This design was run with modified .lib files in place of the original ASAP7 PDK's. Gate delays, capacitances and power were changed (see the excerpt below), so these are not the results of the original ASAP7. The PDK's .lef, .gds and wire RC files are unchanged.

<file path="config.mk">
export PLATFORM = asap7
export DESIGN_NAME = uart_rx
export DESIGN_NICKNAME = d
export VERILOG_FILES = /design/src/rtl/uart_pkg.sv /design/src/rtl/sync_2ff.sv /design/src/rtl/uart_rx.sv
export SDC_FILE = /design/constraint.sdc
export NUM_CORES = 1
export LEC_CHECK = 0
export BC_NLDM_LIB_FILES = /design/modified/asap7sc7p5t_AO_RVT_FF_nldm_211120.lib /design/modified/asap7sc7p5t_INVBUF_RVT_FF_nldm_220122.lib /design/modified/asap7sc7p5t_OA_RVT_FF_nldm_211120.lib /design/modified/asap7sc7p5t_SIMPLE_RVT_FF_nldm_211120.lib /design/modified/asap7sc7p5t_SEQ_RVT_FF_nldm_220123.lib
export BUFFER_PORTS_ARGS = -buffer_cell BUFx2_ASAP7_75t_R
export CAP_MARGIN = 25
export CORE_MARGIN = 1
export CORE_UTILIZATION = 45
export CORNER = BC
export DETAILED_ROUTE_END_ITERATION = 10
export PLACE_DENSITY_LB_ADDON = 0.15
export SLEW_MARGIN = 10
export SYNTH_ARGS = -nofsm -noshare
export SYNTH_HDL_FRONTEND = slang
export SYNTH_SLANG_ARGS = --single-unit
export TNS_END_PERCENT = 30
</file>
<file path="constraint.sdc">
# times in ps, capacitances in fF
create_clock -name sys_clk -period 220 [get_ports sys_clk]
set_input_delay 44 -clock sys_clk [delete_from_list [all_inputs] [get_ports sys_clk]]
set_output_delay 44 -clock sys_clk [all_outputs]
set_load 5 [all_outputs]
</file>
<file path="src/rtl/uart_pkg.sv">
// Shared UART receiver definitions: receive FSM state encoding and default frame geometry.
package uart_pkg;

  localparam int DEFAULT_DATA_BITS  = 8;
  localparam int DEFAULT_OVERSAMPLE = 8;

  typedef enum logic [2:0] {
    ST_IDLE   = 3'd0,
    ST_START  = 3'd1,
    ST_DATA   = 3'd2,
    ST_PARITY = 3'd3,
    ST_STOP   = 3'd4,
    ST_BREAK  = 3'd5
  } rx_state_t;

endpackage

</file>
<file path="src/rtl/sync_2ff.sv">
// Two-flop synchronizer for a single asynchronous bit; flops reset to RESET_VAL.
module sync_2ff #(
  parameter logic RESET_VAL = 1'b1
) (
  input  logic clk,
  input  logic rst_n,
  input  logic d,
  output logic q
);

  logic meta;

  always_ff @(posedge clk or negedge rst_n) begin
    if (!rst_n) begin
      meta <= RESET_VAL;
      q    <= RESET_VAL;
    end else begin
      meta <= d;
      q    <= meta;
    end
  end

endmodule

</file>
<file path="src/rtl/uart_rx.sv">
// Oversampling UART receiver: 2-flop rxd sync, bclkx8 edge tick, start/data/parity/stop/break FSM.
// Optional even parity bit enabled by defining UART_RX_PARITY_EN.
module uart_rx
  import uart_pkg::*;
#(
  parameter int DATA_BITS  = DEFAULT_DATA_BITS,
  parameter int OVERSAMPLE = DEFAULT_OVERSAMPLE
) (
  input  logic                 sys_clk,
  input  logic                 rst,
  input  logic                 bclkx8,
  input  logic                 rxd,
  output logic [DATA_BITS-1:0] rx_data,
  output logic                 rx_valid,
  output logic                 framing_err,
  output logic                 parity_err,
  output logic                 rx_busy
);

  localparam int CW = (OVERSAMPLE > 1) ? $clog2(OVERSAMPLE) : 1;
  localparam int BW = (DATA_BITS > 1) ? $clog2(DATA_BITS) : 1;
  localparam logic [CW-1:0] HALF_LAST = CW'(OVERSAMPLE / 2 - 1);
  localparam logic [CW-1:0] FULL_LAST = CW'(OVERSAMPLE - 1);
  localparam logic [BW-1:0] BIT_LAST  = BW'(DATA_BITS - 1);

  rx_state_t            state, state_nxt;
  logic                 rxd_s;
  logic                 bclk_q;
  logic                 tick;
  logic [CW-1:0]        cnt, cnt_nxt;
  logic [BW-1:0]        bit_cnt, bit_nxt;
  logic [DATA_BITS-1:0] shreg;
  logic                 shift_en;
  logic                 load;
  logic                 ferr;

`ifdef UART_RX_PARITY_EN
  logic                 par_en;
  logic                 par_bit;
`endif

  sync_2ff #(.RESET_VAL(1'b1)) u_rxd_sync (
    .clk   (sys_clk),
    .rst_n (rst),
    .d     (rxd),
    .q     (rxd_s)
  );

  assign tick    = bclkx8 & ~bclk_q;
  assign rx_busy = (state != ST_IDLE);

  always_ff @(posedge sys_clk or negedge rst) begin
    if (!rst) state <= ST_IDLE;
    else      state <= state_nxt;
  end

  always_comb begin
    state_nxt = state;
    cnt_nxt   = cnt;
    bit_nxt   = bit_cnt;
    shift_en  = 1'b0;
    load      = 1'b0;
    ferr      = 1'b0;
`ifdef UART_RX_PARITY_EN
    par_en    = 1'b0;
`endif
    if (tick) begin
      case (state)
        ST_IDLE: begin
          if (!rxd_s) begin
            state_nxt = ST_START;
            cnt_nxt   = '0;
          end
        end
        ST_START: begin
          if (cnt == HALF_LAST) begin
            cnt_nxt   = '0;
            bit_nxt   = '0;
            state_nxt = rxd_s ? ST_IDLE : ST_DATA;
          end else begin
            cnt_nxt = cnt + CW'(1);
          end
        end
        ST_DATA: begin
          if (cnt == FULL_LAST) begin
            cnt_nxt  = '0;
            shift_en = 1'b1;
            if (bit_cnt == BIT_LAST) begin
              bit_nxt = '0;
`ifdef UART_RX_PARITY_EN
              state_nxt = ST_PARITY;
`else
              state_nxt = ST_STOP;
`endif
            end else begin
              bit_nxt = bit_cnt + BW'(1);
            end
          end else begin
            cnt_nxt = cnt + CW'(1);
          end
        end
        ST_PARITY: begin
`ifdef UART_RX_PARITY_EN
          if (cnt == FULL_LAST) begin
            cnt_nxt   = '0;
            par_en    = 1'b1;
            state_nxt = ST_STOP;
          end else begin
            cnt_nxt = cnt + CW'(1);
          end
`else
          state_nxt = ST_IDLE;
`endif
        end
        ST_STOP: begin
          if (cnt == FULL_LAST) begin
            cnt_nxt = '0;
            if (rxd_s) begin
              load      = 1'b1;
              state_nxt = ST_IDLE;
            end else begin
              ferr      = 1'b1;
              state_nxt = ST_BREAK;
            end
          end else begin
            cnt_nxt = cnt + CW'(1);
          end
        end
        ST_BREAK: begin
          // A held-low line parks here so it cannot look like a fresh start bit.
          if (rxd_s) state_nxt = ST_IDLE;
        end
        default: state_nxt = ST_IDLE;
      endcase
    end
  end

  // rx_valid is a one-cycle strobe with no back-pressure; rx_data stays stable until the next strobe.
  always_ff @(posedge sys_clk or negedge rst) begin
    if (!rst) begin
      bclk_q      <= 1'b0;
      cnt         <= '0;
      bit_cnt     <= '0;
      shreg       <= '0;
      rx_data     <= '0;
      rx_valid    <= 1'b0;
      framing_err <= 1'b0;
    end else begin
      bclk_q      <= bclkx8;
      cnt         <= cnt_nxt;
      bit_cnt     <= bit_nxt;
      if (shift_en) shreg <= {rxd_s, shreg[DATA_BITS-1:1]};
      if (load) rx_data <= shreg;
      rx_valid    <= load;
      framing_err <= ferr;
    end
  end

`ifdef UART_RX_PARITY_EN
  always_ff @(posedge sys_clk or negedge rst) begin
    if (!rst) begin
      par_bit    <= 1'b0;
      parity_err <= 1'b0;
    end else begin
      if (par_en) par_bit <= rxd_s;
      parity_err <= load & (^shreg ^ par_bit);
    end
  end
`else
  assign parity_err = 1'b0;
`endif

endmodule

</file>
<file path="asap7_excerpts/config.mk">
# From asap7/config.mk (excerpt)
# The design's config.mk overrides what is set with ?=.
export DONT_USE_CELLS          = *x1p*_ASAP7* *xp*_ASAP7*
export DONT_USE_CELLS          += SDF* ICG*
export MIN_ROUTING_LAYER       ?= M2
export MIN_CLK_ROUTING_LAYER   ?= M4
export MAX_ROUTING_LAYER       ?= M7
</file>
<file path="asap7_excerpts/tech.lef">
# From asap7/lef/asap7_tech_1x_201209.lef (excerpt)
LAYER M1
  TYPE ROUTING ;
  DIRECTION VERTICAL ;
  PITCH 0.036 ;
  WIDTH 0.018 ;
END M1
LAYER M2
  TYPE ROUTING ;
  DIRECTION HORIZONTAL ;
  WIDTH 0.018 ;
  PITCH 0.045 0.036 ;
END M2
LAYER M3
  TYPE ROUTING ;
  DIRECTION VERTICAL ;
  PITCH 0.036 ;
  WIDTH 0.018 ;
END M3
LAYER M4
  TYPE ROUTING ;
  DIRECTION HORIZONTAL ;
  PITCH 0.048 ;
  WIDTH 0.024 ;
END M4
LAYER M5
  TYPE ROUTING ;
  DIRECTION VERTICAL ;
  PITCH 0.048 ;
  WIDTH 0.024 ;
END M5
LAYER M6
  TYPE ROUTING ;
  DIRECTION HORIZONTAL ;
  PITCH 0.064 ;
  WIDTH 0.032 ;
END M6
LAYER M7
  TYPE ROUTING ;
  DIRECTION VERTICAL ;
  PITCH 0.064 ;
  WIDTH 0.032 ;
  TYPE ROUTING ;
  DIRECTION VERTICAL ;
END M7
# From asap7/lef/asap7sc7p5t_28_R_1x_220121a.lef (excerpt)
SITE asap7sc7p5t
  CLASS CORE ;
  SIZE 0.054 BY 0.270 ;
END asap7sc7p5t
</file>
<file path="asap7_excerpts/setRC.tcl">
# From asap7/setRC.tcl (excerpt)
# kohm/um and fF/um, for estimates until the routed wires are extracted.
set_layer_rc -layer M2 -resistance 4.62311E-02 -capacitance 1.84542E-01
set_layer_rc -layer M3 -resistance 3.63251E-02 -capacitance 1.53955E-01
set_layer_rc -layer M4 -resistance 2.03083E-02 -capacitance 1.89434E-01
set_layer_rc -layer M5 -resistance 1.93005E-02 -capacitance 1.71593E-01
set_layer_rc -layer M6 -resistance 1.18619E-02 -capacitance 1.76146E-01
set_layer_rc -layer M7 -resistance 1.25311E-02 -capacitance 1.47030E-01
set_wire_rc -signal -resistance 3.23151E-02 -capacitance 1.73323E-01
set_wire_rc -clock -resistance 5.13971E-02 -capacitance 1.44549E-01
</file>
<file path="asap7_excerpts/modified/cells.lib">
/* modified .lib: these are not the original PDK's values */
/* An excerpt, not the whole library; the values are the modified ones that the flow read. It holds,
   for a selection of cell families, the type with the most total area after synthesis (run 1). It
   also covers part of the worst setup path after synthesis (run 1). Some of that path's arcs have
   their delay table, with only the index points near the path's slews and loads. Where several
   tables fit an arc's edges, the slowest sets its delay; tables that set no delay on this path are
   left out. Further tables are examples, with their first few index points only. All files have the
   units and conditions of the first. Other cells, attributes and tables are omitted. */
/* /design/modified/asap7sc7p5t_AO_RVT_FF_nldm_211120.lib (modified) */
library (asap7sc7p5t_AO_RVT_FF_nldm_211120) {
  delay_model : table_lookup;
  capacitive_load_unit (1,ff);
  leakage_power_unit : "1pW";
  time_unit : "1ps";
  voltage_unit : "1V";
  input_threshold_pct_fall : 50;
  input_threshold_pct_rise : 50;
  nom_voltage : 0.77;
  output_threshold_pct_fall : 50;
  output_threshold_pct_rise : 50;
  slew_lower_threshold_pct_fall : 10;
  slew_lower_threshold_pct_rise : 10;
  slew_upper_threshold_pct_fall : 90;
  slew_upper_threshold_pct_rise : 90;
  lu_table_template (delay_template_7x7_x1) {
    variable_1 : input_net_transition;
    variable_2 : total_output_net_capacitance;
  }
  power_lut_template (power_template_7x7_x1) {
    variable_1 : input_transition_time;
    variable_2 : total_output_net_capacitance;
  }
  cell (AO221x1_ASAP7_75t_R) {
    area : 0.1458;
    pin (Y) {
      direction : output;
      function : "(A1 * A2) + (B1 * B2) + (C)";
      timing () {
        related_pin : "B2";
        timing_sense : positive_unate;
        timing_type : combinational;
        when : "(A1 * !A2 * B1 * !C)";
        cell_fall (delay_template_7x7_x1) {
          index_1 ("10, 20");
          index_2 ("2.88, 5.76, 11.52");
          values ( \
            "34.5469, 43.8031, 60.9171", \
            "38.1911, 47.452, 64.5757" \
          );
        }
      }
    }
    pin (A1) {
      direction : input;
      capacitance : 0.561106;
    }
    pin (A2) {
      direction : input;
      capacitance : 0.524527;
    }
    pin (B1) {
      direction : input;
      capacitance : 0.610365;
    }
    pin (B2) {
      direction : input;
      capacitance : 0.575217;
    }
    pin (C) {
      direction : input;
      capacitance : 0.571821;
    }
  }
  cell (AOI21x1_ASAP7_75t_R) {
    area : 0.11664;
    leakage_power () {
      value : 59.7865;
    }
    pin (Y) {
      direction : output;
      function : "(!A1 * !B) + (!A2 * !B)";
      internal_power () {
        related_pin : "B";
        when : "(!A1 * !A2)";
        rise_power (power_template_7x7_x1) {
          index_1 ("5, 10");
          index_2 ("0.36, 0.72, 1.44");
          values ( \
            "0.256592, 0.26037, 0.264296", \
            "0.252274, 0.25437, 0.258067" \
          );
        }
      }
    }
    pin (A1) {
      direction : input;
      capacitance : 1.32658;
    }
    pin (A2) {
      direction : input;
      capacitance : 1.16605;
    }
    pin (B) {
      direction : input;
      capacitance : 1.32853;
    }
  }
}
/* /design/modified/asap7sc7p5t_INVBUF_RVT_FF_nldm_220122.lib (modified) */
library (asap7sc7p5t_INVBUF_RVT_FF_nldm_211120) {
  lu_table_template (delay_template_7x7_x1) {
    variable_1 : input_net_transition;
    variable_2 : total_output_net_capacitance;
  }
  cell (BUFx2_ASAP7_75t_R) {
    area : 0.0729;
    leakage_power () {
      value : 40.0102;
    }
    pin (Y) {
      direction : output;
      function : "A";
      timing () {
        related_pin : "A";
        timing_sense : positive_unate;
        timing_type : combinational;
        cell_rise (delay_template_7x7_x1) {
          index_1 ("40, 80");
          index_2 ("2.88, 5.76, 11.52, 23.04");
          values ( \
            "24.3432, 28.6552, 36.8783, 52.9099", \
            "29.5066, 33.9194, 42.0816, 58.2107" \
          );
        }
      }
    }
    pin (A) {
      direction : input;
      capacitance : 0.559731;
    }
  }
  cell (INVx1_ASAP7_75t_R) {
    area : 0.04374;
    leakage_power () {
      value : 13.6988;
    }
    pin (Y) {
      direction : output;
      function : "!A";
      timing () {
        related_pin : "A";
        timing_sense : negative_unate;
        timing_type : combinational;
        cell_rise (delay_template_7x7_x1) {
          index_1 ("5, 10");
          index_2 ("0.72, 1.44, 2.88");
          values ( \
            "5.92027, 8.17137, 12.5794", \
            "7.60503, 10.0883, 14.4764" \
          );
        }
      }
    }
    pin (A) {
      direction : input;
      capacitance : 0.840971;
    }
  }
}
/* /design/modified/asap7sc7p5t_OA_RVT_FF_nldm_211120.lib (modified) */
library (asap7sc7p5t_OA_RVT_FF_nldm_211120) {
  lu_table_template (delay_template_7x7_x1) {
    variable_1 : input_net_transition;
    variable_2 : total_output_net_capacitance;
  }
  power_lut_template (power_template_7x7_x1) {
    variable_1 : input_transition_time;
    variable_2 : total_output_net_capacitance;
  }
  cell (OA21x2_ASAP7_75t_R) {
    area : 0.10206;
    leakage_power () {
      value : 94.7144;
    }
    pin (Y) {
      direction : output;
      function : "(A1 * B) + (A2 * B)";
      internal_power () {
        related_pin : "B";
        when : "(!A1 * A2)";
        rise_power (power_template_7x7_x1) {
          index_1 ("5, 10");
          index_2 ("1.44, 2.88");
          values ( \
            "0.216678, 0.226705", \
            "0.21079, 0.220152" \
          );
        }
      }
    }
    pin (A1) {
      direction : input;
      capacitance : 0.562705;
    }
    pin (A2) {
      direction : input;
      capacitance : 0.590126;
    }
    pin (B) {
      direction : input;
      capacitance : 0.579052;
    }
  }
  cell (OAI21x1_ASAP7_75t_R) {
    area : 0.11664;
    pin (Y) {
      direction : output;
      function : "(!A1 * !A2) + (!B)";
      timing () {
        related_pin : "B";
        timing_sense : negative_unate;
        timing_type : combinational;
        when : "(!A1 * A2)";
        cell_rise (delay_template_7x7_x1) {
          index_1 ("5, 10, 20");
          index_2 ("0.72, 1.44");
          values ( \
            "5.64412, 6.93019", \
            "7.21295, 8.84687", \
            "9.38651, 11.6089" \
          );
        }
      }
    }
    pin (A1) {
      direction : input;
      capacitance : 1.12768;
    }
    pin (A2) {
      direction : input;
      capacitance : 0.981817;
    }
    pin (B) {
      direction : input;
      capacitance : 1.25479;
    }
  }
}
/* /design/modified/asap7sc7p5t_SIMPLE_RVT_FF_nldm_211120.lib (modified) */
library (asap7sc7p5t_SIMPLE_RVT_FF_nldm_250407) {
  lu_table_template (delay_template_7x7) {
    variable_1 : input_net_transition;
    variable_2 : total_output_net_capacitance;
  }
  cell (AND2x2_ASAP7_75t_R) {
    area : 0.08748;
    cell_leakage_power : 44.7809;
    leakage_power () {
      value : 44.7809;
    }
    pin (Y) {
      direction : output;
      function : "(A * B)";
      timing () {
        related_pin : "A";
        timing_sense : positive_unate;
        timing_type : combinational;
        cell_rise (delay_template_7x7) {
          index_1 ("5, 10, 20");
          index_2 ("1.44, 2.88");
          values ( \
            "14.3666, 16.8266", \
            "15.3255, 17.7832", \
            "17.0369, 19.5076" \
          );
        }
      }
    }
    pin (A) {
      direction : input;
      capacitance : 0.571182;
    }
    pin (B) {
      direction : input;
      capacitance : 0.582781;
    }
  }
  cell (NAND2x1_ASAP7_75t_R) {
    area : 0.08748;
    cell_leakage_power : 49.6555;
    leakage_power () {
      value : 49.6555;
    }
    pin (Y) {
      direction : output;
      function : "(!A) + (!B)";
      timing () {
        related_pin : "B";
        timing_sense : negative_unate;
        timing_type : combinational;
        cell_fall (delay_template_7x7) {
          index_1 ("10, 20, 40, 80");
          index_2 ("1.44, 2.88, 5.76");
          values ( \
            "8.36872, 11.5091, 17.5915", \
            "10.357, 14.3768, 20.7743", \
            "12.769, 18.0861, 26.3833", \
            "15.2976, 22.4292, 33.5279" \
          );
        }
      }
    }
    pin (A) {
      direction : input;
      capacitance : 0.960292;
    }
    pin (B) {
      direction : input;
      capacitance : 0.961689;
    }
  }
  cell (NOR2x1_ASAP7_75t_R) {
    area : 0.08748;
    cell_leakage_power : 16.973;
    leakage_power () {
      value : 16.973;
    }
    pin (Y) {
      direction : output;
      function : "(!A * !B)";
      timing () {
        related_pin : "A";
        timing_sense : negative_unate;
        timing_type : combinational;
        cell_rise (delay_template_7x7) {
          index_1 ("5, 10");
          index_2 ("0.72, 1.44");
          values ( \
            "11.7382, 15.0063", \
            "13.8466, 17.219" \
          );
        }
      }
    }
    pin (A) {
      direction : input;
      capacitance : 1.14391;
    }
    pin (B) {
      direction : input;
      capacitance : 1.1594;
    }
  }
  cell (OR4x1_ASAP7_75t_R) {
    area : 0.10206;
    cell_leakage_power : 43.7057;
    leakage_power () {
      value : 43.7057;
    }
    pin (Y) {
      direction : output;
      function : "(A) + (B) + (C) + (D)";
      timing () {
        related_pin : "D";
        timing_sense : positive_unate;
        timing_type : combinational;
        cell_fall (delay_template_7x7) {
          index_1 ("10, 20, 40, 80");
          index_2 ("0.72, 1.44");
          values ( \
            "39.6713, 44.0135", \
            "41.9457, 46.2998", \
            "45.5344, 49.9808", \
            "50.6777, 55.2423" \
          );
        }
      }
    }
    pin (A) {
      direction : input;
      capacitance : 0.591237;
    }
    pin (B) {
      direction : input;
      capacitance : 0.552281;
    }
    pin (C) {
      direction : input;
      capacitance : 0.551101;
    }
    pin (D) {
      direction : input;
      capacitance : 0.567399;
    }
  }
  cell (TIEHIx1_ASAP7_75t_R) {
    area : 0.04374;
    cell_leakage_power : 0.691877;
    leakage_power () {
      value : 0.691877;
    }
    pin (H) {
      direction : output;
      function : "1";
    }
  }
  cell (XOR2x2_ASAP7_75t_R) {
    area : 0.16038;
    cell_leakage_power : 127.753;
    leakage_power () {
      value : 127.753;
    }
    pin (Y) {
      direction : output;
      function : "(A * !B) + (!A * B)";
      timing () {
        related_pin : "A";
        timing_sense : non_unate;
        timing_type : combinational;
        cell_rise (delay_template_7x7) {
          index_1 ("5, 10, 20");
          index_2 ("1.44, 2.88");
          values ( \
            "26.7568, 29.7514", \
            "28.4565, 31.4558", \
            "31.4124, 34.4142" \
          );
        }
      }
    }
    pin (A) {
      direction : input;
      capacitance : 1.0257;
    }
    pin (B) {
      direction : input;
      capacitance : 1.11419;
    }
  }
}
/* /design/modified/asap7sc7p5t_SEQ_RVT_FF_nldm_220123.lib (modified) */
library (asap7sc7p5t_SEQ_RVT_FF_nldm_220123) {
  lu_table_template (delay_template_7x7) {
    variable_1 : input_net_transition;
    variable_2 : total_output_net_capacitance;
  }
  power_lut_template (passive_power_template_7x1) {
    variable_1 : input_transition_time;
  }
  cell (DFFASRHQNx1_ASAP7_75t_R) {
    area : 0.37908;
    leakage_power () {
      value : 116.309;
    }
    pin (QN) {
      direction : output;
      function : "IQN";
      timing () {
        related_pin : "CLK";
        timing_sense : non_unate;
        timing_type : rising_edge;
        cell_rise (delay_template_7x7) {
          index_1 ("5, 10");
          index_2 ("2.88, 5.76");
          values ( \
            "61.5862, 74.4579", \
            "63.6184, 76.4875" \
          );
        }
      }
    }
    pin (CLK) {
      direction : input;
      capacitance : 0.488057;
      internal_power () {
        when : "(!D * !RESETN * !SETN * !QN)";
        rise_power (passive_power_template_7x1) {
          index_1 ("5, 10, 20");
          values ( \
            "0.3345, 0.32966, 0.324972" \
          );
        }
      }
    }
    pin (D) {
      direction : input;
      capacitance : 0.604726;
    }
    pin (RESETN) {
      direction : input;
      capacitance : 0.778822;
    }
    pin (SETN) {
      direction : input;
      capacitance : 1.12953;
    }
    ff (IQN,IQNN) {
      clear : "!SETN";
      clocked_on : "CLK";
      next_state : "!D";
      preset : "!RESETN";
    }
  }
}
</file>
(results with the modified .lib)
Cells and area after synthesis (run 1), for the excerpt's cell types
Cells by type: DFFASRHQNx1 (count 30, total area 11.372 µm²); AOI21x1 (count 16, total area 1.866 µm²); OA21x2 (count 13, total area 1.327 µm²); AND2x2 (count 12, total area 1.050 µm²); INVx1 (count 21, total area 0.919 µm²); NAND2x1 (count 8, total area 0.700 µm²); BUFx2 (count 8, total area 0.583 µm²); OR4x1 (count 4, total area 0.408 µm²); NOR2x1 (count 4, total area 0.350 µm²); OAI21x1 (count 3, total area 0.350 µm²); AO221x1 (count 2, total area 0.292 µm²); XOR2x2 (count 1, total area 0.160 µm²); TIEHIx1 (count 1, total area 0.044 µm²); other types (17) (count 37, total area 4.709 µm²); total (count 160, total area 24.130 µm²).

Slew, load and delay along the worst setup path after synthesis (run 1)
OpenSTA, ideal clock, no wires.

Path type: flip-flop to flip-flop. Launch clock arrival: 0.0 ps.

Arcs: DFFASRHQNx1 (pins CLK -> QN, edges rise -> rise, input slew 0.0 ps, fanout 5, output load 3.68 fF, arc delay 63.1 ps, output arrival 63.1 ps); BUFx2 (pins A -> Y, edges rise -> rise, input slew 42.6 ps, fanout 10, output load 8.63 fF, arc delay 33.1 ps, output arrival 96.2 ps); NAND2x1 (pins B -> Y, edges rise -> fall, input slew 30.5 ps, fanout 3, output load 2.13 fF, arc delay 13.9 ps, output arrival 110.1 ps); AO221x1 (pins B2 -> Y, edges fall -> fall, input slew 18.3 ps, fanout 6, output load 4.98 fF, arc delay 44.3 ps, output arrival 154.4 ps); OR4x1 (pins D -> Y, edges fall -> fall, input slew 36.4 ps, fanout 1, output load 1.25 fF, arc delay 48.2 ps, output arrival 202.6 ps); OAI21x1 (pins B -> Y, edges fall -> rise, input slew 19.7 ps, fanout 1, output load 0.60 fF, arc delay 9.0 ps, output arrival 211.6 ps).

Data arrival time: 211.6 ps. Required time: 199.6 ps. Setup slack: -12.0 ps.

(results with the modified .lib)
==> results of run 1 <==
## routing by layer
metal / vias to the layer above / track usage
M7: - / 0
M6: 0 / 0
M5: 0 / 0.0181
M4: 13 / 0.0239
M3: 90 / 0.135
M2: 998 / 0.153
M1: 667 / -
## timing repair
action / in CTS / in global routing
hold endpoints to repair: 10 / 0
hold buffers: 3 / 0
pin swaps: 1 / 8
setup endpoints to repair: 21 / 24
gates cloned: 0 / 1
setup buffers: 8 / 2
resized for setup: 12 / 5
## critical path, stage by stage (launching register included)
cell         delay (ps)
DFFASRHQNx1          64
BUFx6f               20
BUFx6f               15
XOR2x2               24
AO221x1              29
OR4x1                41
AO32x1               30
## kinds of logic after synthesis
family	share of synthesized area
flops	0.471
compound gates	0.253
other cells	0.00363
xor+xnor	0.00665
buf+inv	0.0864
simple gates	0.179
## how the worst min path moves through the flow
| stage | from | end | slack [ps] |
|---|---|---|---|
| after floorplan | rst | u_rxd_sync.meta | 10 |
| after global placement | u_rxd_sync.meta | u_rxd_sync.q | 42 |
| after detailed placement | u_rxd_sync.meta | u_rxd_sync.q | 42 |
| after CTS | rxd | u_rxd_sync.meta | 8 |
| after global routing | rxd | u_rxd_sync.meta | 7 |
| final | rxd | u_rxd_sync.meta | 9 |
## layout by cell type (no fill, tap or decap), types with 2 or more instances in the layout
cell type,Yosys,final
TIEHIx1,1,30
INVx2,0,3
NAND2x1,8,8
AO21x1,2,2
INVx1,21,19
AND2x2,12,12
OA211x2,3,3
OA31x2,2,2
AND5x1,2,2
OR2x2,2,2
NOR2x1,4,3
OA21x2,13,13
OAI21x1,3,3
AO32x1,3,3
NOR3x1,2,2
DFFASRHQNx1,30,30
NOR2x2,1,2
BUFx2,8,21
AOI21x1,16,16
OR4x1,4,4
AND3x1,4,3
OR3x1,3,3
BUFx3,0,27
AO211x2,2,2
AND4x1,2,2
OAI22x1,2,2
BUFx6f,4,8
## through the flow
step / hold slack (ps) / TNS (ps) / util
2_1_floorplan: 9.70 / -4.16 / -
3_3_place_gp: 42.3 / -9.76 / 0.571
3_5_place_dp: 42.4 / -14.0 / 0.571
4_1_cts: 8.11 / -54.3 / 0.608
5_1_grt: 6.71 / -145 / 0.618
6_report: 9.04 / -45.6 / 0.618
## flip-flops by register name (all words and copies together), names as in the netlist
signal	cells
rx_data	8
rx_valid	1
bclk_q	1
framing_err	1
cnt	3
u_rxd_sync.q	1
state	3
shreg	8
u_rxd_sync.meta	1
bit_cnt	3
## power breakdown
part,switching [uW],total [uW],leakage [uW],internal [uW]
Sequential,24.3,247,0.00226,222
Combinational,245,497,0.00832,252
Clock,76.5,108,0.000141,31.8
Total,345,852,0.0107,506
## layout make-up
type                       count  area (sq um)  area share
timing repair buffer          53          5.06       0.160
clock inverter                 3         0.175     0.00554
clock buffer                   5         0.365      0.0115
sequential                    30          11.4       0.360
tie                           31          1.36      0.0429
multi-input combinational     95          10.8       0.341
inverter                      21         0.991      0.0314
tap                           52          1.52      0.0480
==> metrics.cfg, run 1 <==
[pwr]
ir_worst_vdd_v=0.00458
leakage_uw=0.0107
cellPowerDensity_nw_per_um2=26900
totalPowerFinal_uw=852

[clock_tree]
cts_tree=done
path_clk_slew_ps=24
insertion_delay_ps=39
numCtsBuffers=5
cts_buffer_depth=2
htree_levels=2
root_buffer=BUFx2
clkSinkCount=30

[critical_path]
critical_path_arrival_ps=263
cp.required_ps=255
regToRegEndpoint=state[2]
r2r_cells=6
startpoint_type=flip-flop
worstSetupEndpointType=flip-flop
crit_fanout=7
crit_path_end=state[2]
r2r_slack_ps=-8
rr_startpoint=state[1]
critical_path_class=reg2reg
worstSetupStartpoint=state[1]

[final_layout]
drive_above_1_share=0.429
n_antenna_cell=0
finalInstanceArea_sq_um=31.6
final_cell_count_no_fill=290
n_fill_cell=268
num-nets-final=241
syn2layout_area_growth_pct=31.0

[drt]
dr.first_iter.drc_count=48
viasPerCell=6.10
route.m4.wl_um=31
top_layer=M5
drt_wl_total_um=454
wl_m2_um=176
drtPass1Iterations=4
wl_m3_um=234
ant_nets=0
vias=1768
wl_per_cell_um=1.57
drc=0

[grt]
grt_max_degree=17
grt_first_pass_wirelength_um=749
grt_overflow=0
track_usage=0.0676
grt_pass1_vias=1642

[worst_hold_path]
hold-path-cell-count=2
hold_path_class=in2reg

[yosys]
post-synth-top-count-cell=DFFASRHQNx1
ys_seq_elements=30
ys_types=30
ys_top_cells_by_count=DFFASRHQNx1 (30), INVx1 (21), AOI21x1 (16)
synth_seq_area_share=0.471
yosys-top-cells-area=DFFASRHQNx1 (47%), AOI21x1 (7.7%), OA21x2 (5.5%)
synth_area_sq_um=24.1
ys_warn_count=1
avgSynthCellArea_sq_um=0.151
synthFlopType=DFFASRHQNx1
synth_top_area_cell=DFFASRHQNx1
async_reset_ff_frac=1.00
syn_inst=160
synth_top_area_frac=0.471

[sta]
fmax_mhz=4380
worst_slack_ps=-8.50
finalSetupViolCount=14
maxSlewHeadroom=0.800
rsz0062_at_grt=true
finClkSkew_ps=3.64
period_needed_ps=228
hold_violations=0
tightestPinTransition_ps=63.9
slew_violations=0
finalCritPeriodShare=1.04

[flow_run]
drv_cap=0

[floorplanning]
initial_core_util=0.472
core-area_sq_um=51.2
num_io_pins=16
rows=26
die-area_sq_um=86.9
die_x_um=9.32
die_y_um=9.32

[placement]
io_buffers=14
place_congestion=0.551
pre_cts_ws_ps=-3.07
dp_hpwl_um=338
dp.cells=268
place_area_sq_um=29.2

[status]
violations=setup timing
status=finished with violations

(Power assumes the default switching activity.)
==> run 2: changes to the inputs <==
--- a/config.mk
+++ b/config.mk
@@ -13,6 +13,7 @@
 export CORNER = BC
 export DETAILED_ROUTE_END_ITERATION = 10
 export PLACE_DENSITY_LB_ADDON = 0.15
+export SKIP_LAST_GASP = 1
 export SLEW_MARGIN = 10
 export SYNTH_ARGS = -nofsm -noshare
 export SYNTH_HDL_FRONTEND = slang
(results with the modified .lib)
==> metrics.cfg, run 2 (synthesis gave the netlist of run 1 again) <==
[pwr]
totalPowerFinal_uw=841
leakage_uw=0.0107
cellPowerDensity_nw_per_um2=26700
ir_worst_vdd_v=0.00530

[drt]
drc=0
viasPerCell=6.00
drt_wl_total_um=448
vias=1740
wl_per_cell_um=1.54
drtPass1Iterations=4
dr.first_iter.drc_count=58
ant_nets=0

[sta]
tightestPinTransition_ps=64.0
worst_slack_ps=-9.93
finClkSkew_ps=3.42
finalCritPeriodShare=1.05
period_needed_ps=230
fmax_mhz=4350
finalSetupViolCount=20
finalSetupTns_ps=-103
hold_violations=0
slew_violations=0
maxSlewHeadroom=0.800
rsz0062_at_grt=true

[placement]
pre_cts_ws_ps=-3.07
place_congestion=0.551
dp.cells=268
dp_hpwl_um=338
io_buffers=14

[critical_path]
worstSetupEndpointType=flip-flop
critical_path_arrival_ps=253
r2r_slack_ps=-10
r2r_cells=5
crit_path_end=rx_data[4]
startpoint_type=flip-flop
regToRegEndpoint=rx_data[4]
crit_fanout=9
worstSetupStartpoint=cnt[0]
critical_path_class=reg2reg
rr_startpoint=cnt[0]
cp.required_ps=243

[grt]
grt_first_pass_wirelength_um=749
grt_max_degree=17
track_usage=0.0676
grt_overflow=0
grt_pass1_vias=1641

[final_layout]
n_antenna_cell=0
n_fill_cell=264
final_cell_count_no_fill=290
drive_above_1_share=0.424
syn2layout_area_growth_pct=30.6
final_core_util=0.616
most-common-layout-cells=DFFASRHQNx1 (30), TIEHIx1 (30), BUFx3 (27)
largest_registers=rx_data x8, shreg x8
num-nets-final=241

[clock_tree]
cts_tree=done
cts_buffer_depth=2
numCtsBuffers=5
insertion_delay_ps=39
path_clk_slew_ps=24
clkSinkCount=30
root_buffer=BUFx2
htree_levels=2

[floorplanning]
die_x_um=9.32
die-area_sq_um=86.9
initial_core_util=0.472
rows=26
die_y_um=9.32
num_io_pins=16
core-area_sq_um=51.2

[status]
violations=setup timing
status=finished with violations

[worst_hold_path]
hold_path_class=in2reg

[flow_run]
drv_cap=0

==> run 2: worst max-delay path, cell delays in order (launching register included) <==
cell	delay [ps]
DFFASRHQNx1	64
OR3x1	38
OR5x1	55
BUFx6f	21
OA21x2	24
AOI21x1	11
==> run 2: worst min-delay path by stage <==
stage,start,endpoint,cells after the start
final,rxd,u_rxd_sync.meta,2
after global routing,rxd,u_rxd_sync.meta,2
after CTS,rxd,u_rxd_sync.meta,2
after global placement,u_rxd_sync.meta,u_rxd_sync.q,1
after detailed placement,u_rxd_sync.meta,u_rxd_sync.q,1
after floorplan,rst,u_rxd_sync.meta,0
==> run 2: per-layer routing <==
metal | global-route usage | wire length, um
M7 | 0 | 0
M6 | 0 | 0
M5 | 0.0181 | 10
M4 | 0.0239 | 33
M3 | 0.135 | 229
M2 | 0.153 | 175
==> run 2: final cells by class <==
class	instances	area, sq um	share of cell area
tie cells	31	1.36	0.0430
inverters	21	0.948	0.0301
well taps	52	1.52	0.0481
clock buffers	5	0.365	0.0116
multi-input cells	95	10.7	0.340
flip-flops and latches	30	11.4	0.361
clock inverters	3	0.175	0.00555
repair buffers	53	5.06	0.161
==> run 2: where the power goes <==
group | total (uW) | switching (uW) | leakage [uW] | internal, uW
clock network | 108 | 76.2 | 0.000141 | 31.8
logic | 486 | 236 | 0.00828 | 250
registers | 247 | 24.4 | 0.00226 | 222
==> run 2: metrics by stage <==
stage | area [sq um] | hold WS [ps]
final | 31.5 | 8.67
after detailed placement | 29.2 | 42.4
after global placement | 29.2 | 42.3
after CTS | 31.0 | 8.11
after floorplan | 25.4 | 9.70
after global routing | 31.5 | 6.84
==> run 2: what timing repair did <==
| item | CTS | global route |
|---|---|---|
| setup endpoints to repair | 21 | 24 |
| resized for setup | 9 | 4 |
| setup buffers | 8 | 2 |
| hold buffers | 3 | 0 |
| pin swaps | 1 | 6 |
| gates cloned | 0 | 1 |
| hold endpoints to repair | 10 | 0 |
==> run 3: changes to the inputs <==
--- a/config.mk
+++ b/config.mk
@@ -8,6 +8,7 @@
 export BC_NLDM_LIB_FILES = /design/modified/asap7sc7p5t_AO_RVT_FF_nldm_211120.lib /design/modified/asap7sc7p5t_INVBUF_RVT_FF_nldm_220122.lib /design/modified/asap7sc7p5t_OA_RVT_FF_nldm_211120.lib /design/modified/asap7sc7p5t_SIMPLE_RVT_FF_nldm_211120.lib /design/modified/asap7sc7p5t_SEQ_RVT_FF_nldm_220123.lib
 export BUFFER_PORTS_ARGS = -buffer_cell BUFx2_ASAP7_75t_R
 export CAP_MARGIN = 25
+export CORE_ASPECT_RATIO = 1.4
 export CORE_MARGIN = 1
 export CORE_UTILIZATION = 45
 export CORNER = BC
(results with the modified .lib)
==> metrics.cfg, run 3 (synthesis gave the netlist of run 1 again) <==
[status]
status=finished with violations
violations=setup timing

[sta]
slew_violations=0
tightestPinTransition_ps=99.1
fmax_mhz=4360
worst_slack_ps=-9.14
rsz0062_at_grt=true
maxSlewHeadroom=0.690
finClkSkew_ps=3.33
finalCritPeriodShare=1.04
period_needed_ps=229
holdWs_ps=9.07
finalSetupViolCount=21
hold_violations=0

[placement]
dp_hpwl_um=340
place_congestion=0.499
pre_cts_ws_ps=-2.24
io_buffers=14
dp.cells=270

[grt]
grt_first_pass_wirelength_um=765
grt_max_degree=31
grt_pass1_vias=1664
grt_overflow=0
track_usage=0.0703

[critical_path]
regToRegEndpoint=state[2]
critical_path_class=reg2reg
crit_family=compound AO/OA/AOI/OAI gates
cp_num_cells=6
cp_num_buf_inv=2
r2r_cells=6
path_cells=BUFx6f, BUFx12f, OA31x2, AO221x1, OR4x1, AO32x1
startpoint_type=flip-flop
r2r_slack_ps=-9
slowest_stage=DFFASRHQNx1
rr_startpoint=state[0]
worstSetupEndpointType=flip-flop
crit_fanout=7
cp.required_ps=254
cpPeakStageDelay_ps=61
critical_path_arrival_ps=263

[clock_tree]
cts_tree=done
htree_levels=2
root_buffer=BUFx2
clkSinkCount=30
path_clk_slew_ps=24
numCtsBuffers=5
cts_buffer_depth=2
insertion_delay_ps=39

[pwr]
cellPowerDensity_nw_per_um2=26700
totalPowerFinal_uw=832
leakage_uw=0.0104
ir_worst_vdd_v=0.00535

[drt]
wl_m2_um=143
wl_per_cell_um=1.56
route.m4.wl_um=23
dr.first_iter.drc_count=16
viasPerCell=5.69
drt_wl_total_um=451
vias=1644
ant_nets=0
drtPass1Iterations=2
wl_m3_um=266
drc=0

[worst_hold_path]
worstHoldStart=rxd
min_to=u_rxd_sync.meta
hold-path-cell-count=2
hold_path_class=in2reg

[final_layout]
syn2layout_area_growth_pct=28.9
largest_registers=rx_data x8, shreg x8
drive_above_1_share=0.396
final_cell_count_no_fill=289
most-common-layout-cells=DFFASRHQNx1 (30), TIEHIx1 (30), BUFx2 (20)
final_core_util=0.604
n_antenna_cell=0
num-nets-final=230

[floorplanning]
num_io_pins=16
die_x_um=8.19
die-area_sq_um=87.3
core-area_sq_um=51.5
initial_core_util=0.468
rows=31
die_y_um=10.7

[flow_run]
drv_cap=0

-- run 3: cell count changes in the layout (fill, tap and decap cells not counted), sizes merged --
cell,before,now
BUF,58,48
INV,24,23
-- run 3: worst register-to-register path, stage delays in order, from the launching register on --
cell	delay, ps
DFFASRHQNx1	61
BUFx6f	20
BUFx12f	14
OA31x2	27
AO221x1	31
OR4x1	41
AO32x1	31
-- run 3: area by class of cell --
type | count | area (sq um)
tap | 62 | 1.81
inverter | 21 | 0.977
multi-input combinational | 95 | 10.7
sequential | 30 | 11.4
fill | 305 | 20.4
clock buffer | 6 | 0.539
timing repair buffer | 42 | 4.21
tie | 31 | 1.36
clock inverter | 2 | 0.131
-- run 3: how the worst max path moves through the flow --
stage	from	endpoint	slack, ps
floorplan	state[1]	cnt[1]	-2
global placement	state[1]	state[2]	0.3
detailed placement	state[1]	state[2]	-2
CTS	state[0]	state[2]	-9
global route	state[1]	state[2]	-13
finish	state[0]	state[2]	-9
-- run 3: repair_timing --
| item | in CTS | in global routing |
|---|---|---|
| setup buffers | 8 | 1 |
| pin swaps | 4 | 6 |
| endpoints found under the setup margin | 11 | 25 |
| hold buffers | 2 | 0 |
| resized for setup | 13 | 2 |
| hold endpoints to repair | 2 | 0 |
-- run 3: per-stage QoR --
step	TNS [ps]	instance area (sq um)
2_1_floorplan	-4.16	25.4
3_3_place_gp	0	28.8
3_5_place_dp	-2.24	28.8
4_1_cts	-63.0	31.0
5_1_grt	-187	31.1
6_report	-68.2	31.1
-- run 3: per-layer routing --
| metal | global-route usage | share of wire |
|---|---|---|
| M7 | 0 | 0 |
| M6 | 0 | 0 |
| M5 | 0.0277 | 0.035 |
| M4 | 0.0185 | 0.051 |
| M3 | 0.168 | 0.59 |
| M2 | 0.126 | 0.32 |
-- run 3: power by group --
| group | internal (uW) | leakage [uW] | switching, uW | total, uW |
|---|---|---|---|---|
| Clock | 49.8 | 0.000204 | 74.0 | 124 |
| Combinational | 230 | 0.00791 | 232 | 462 |
| Sequential | 223 | 0.00226 | 24.0 | 247 |
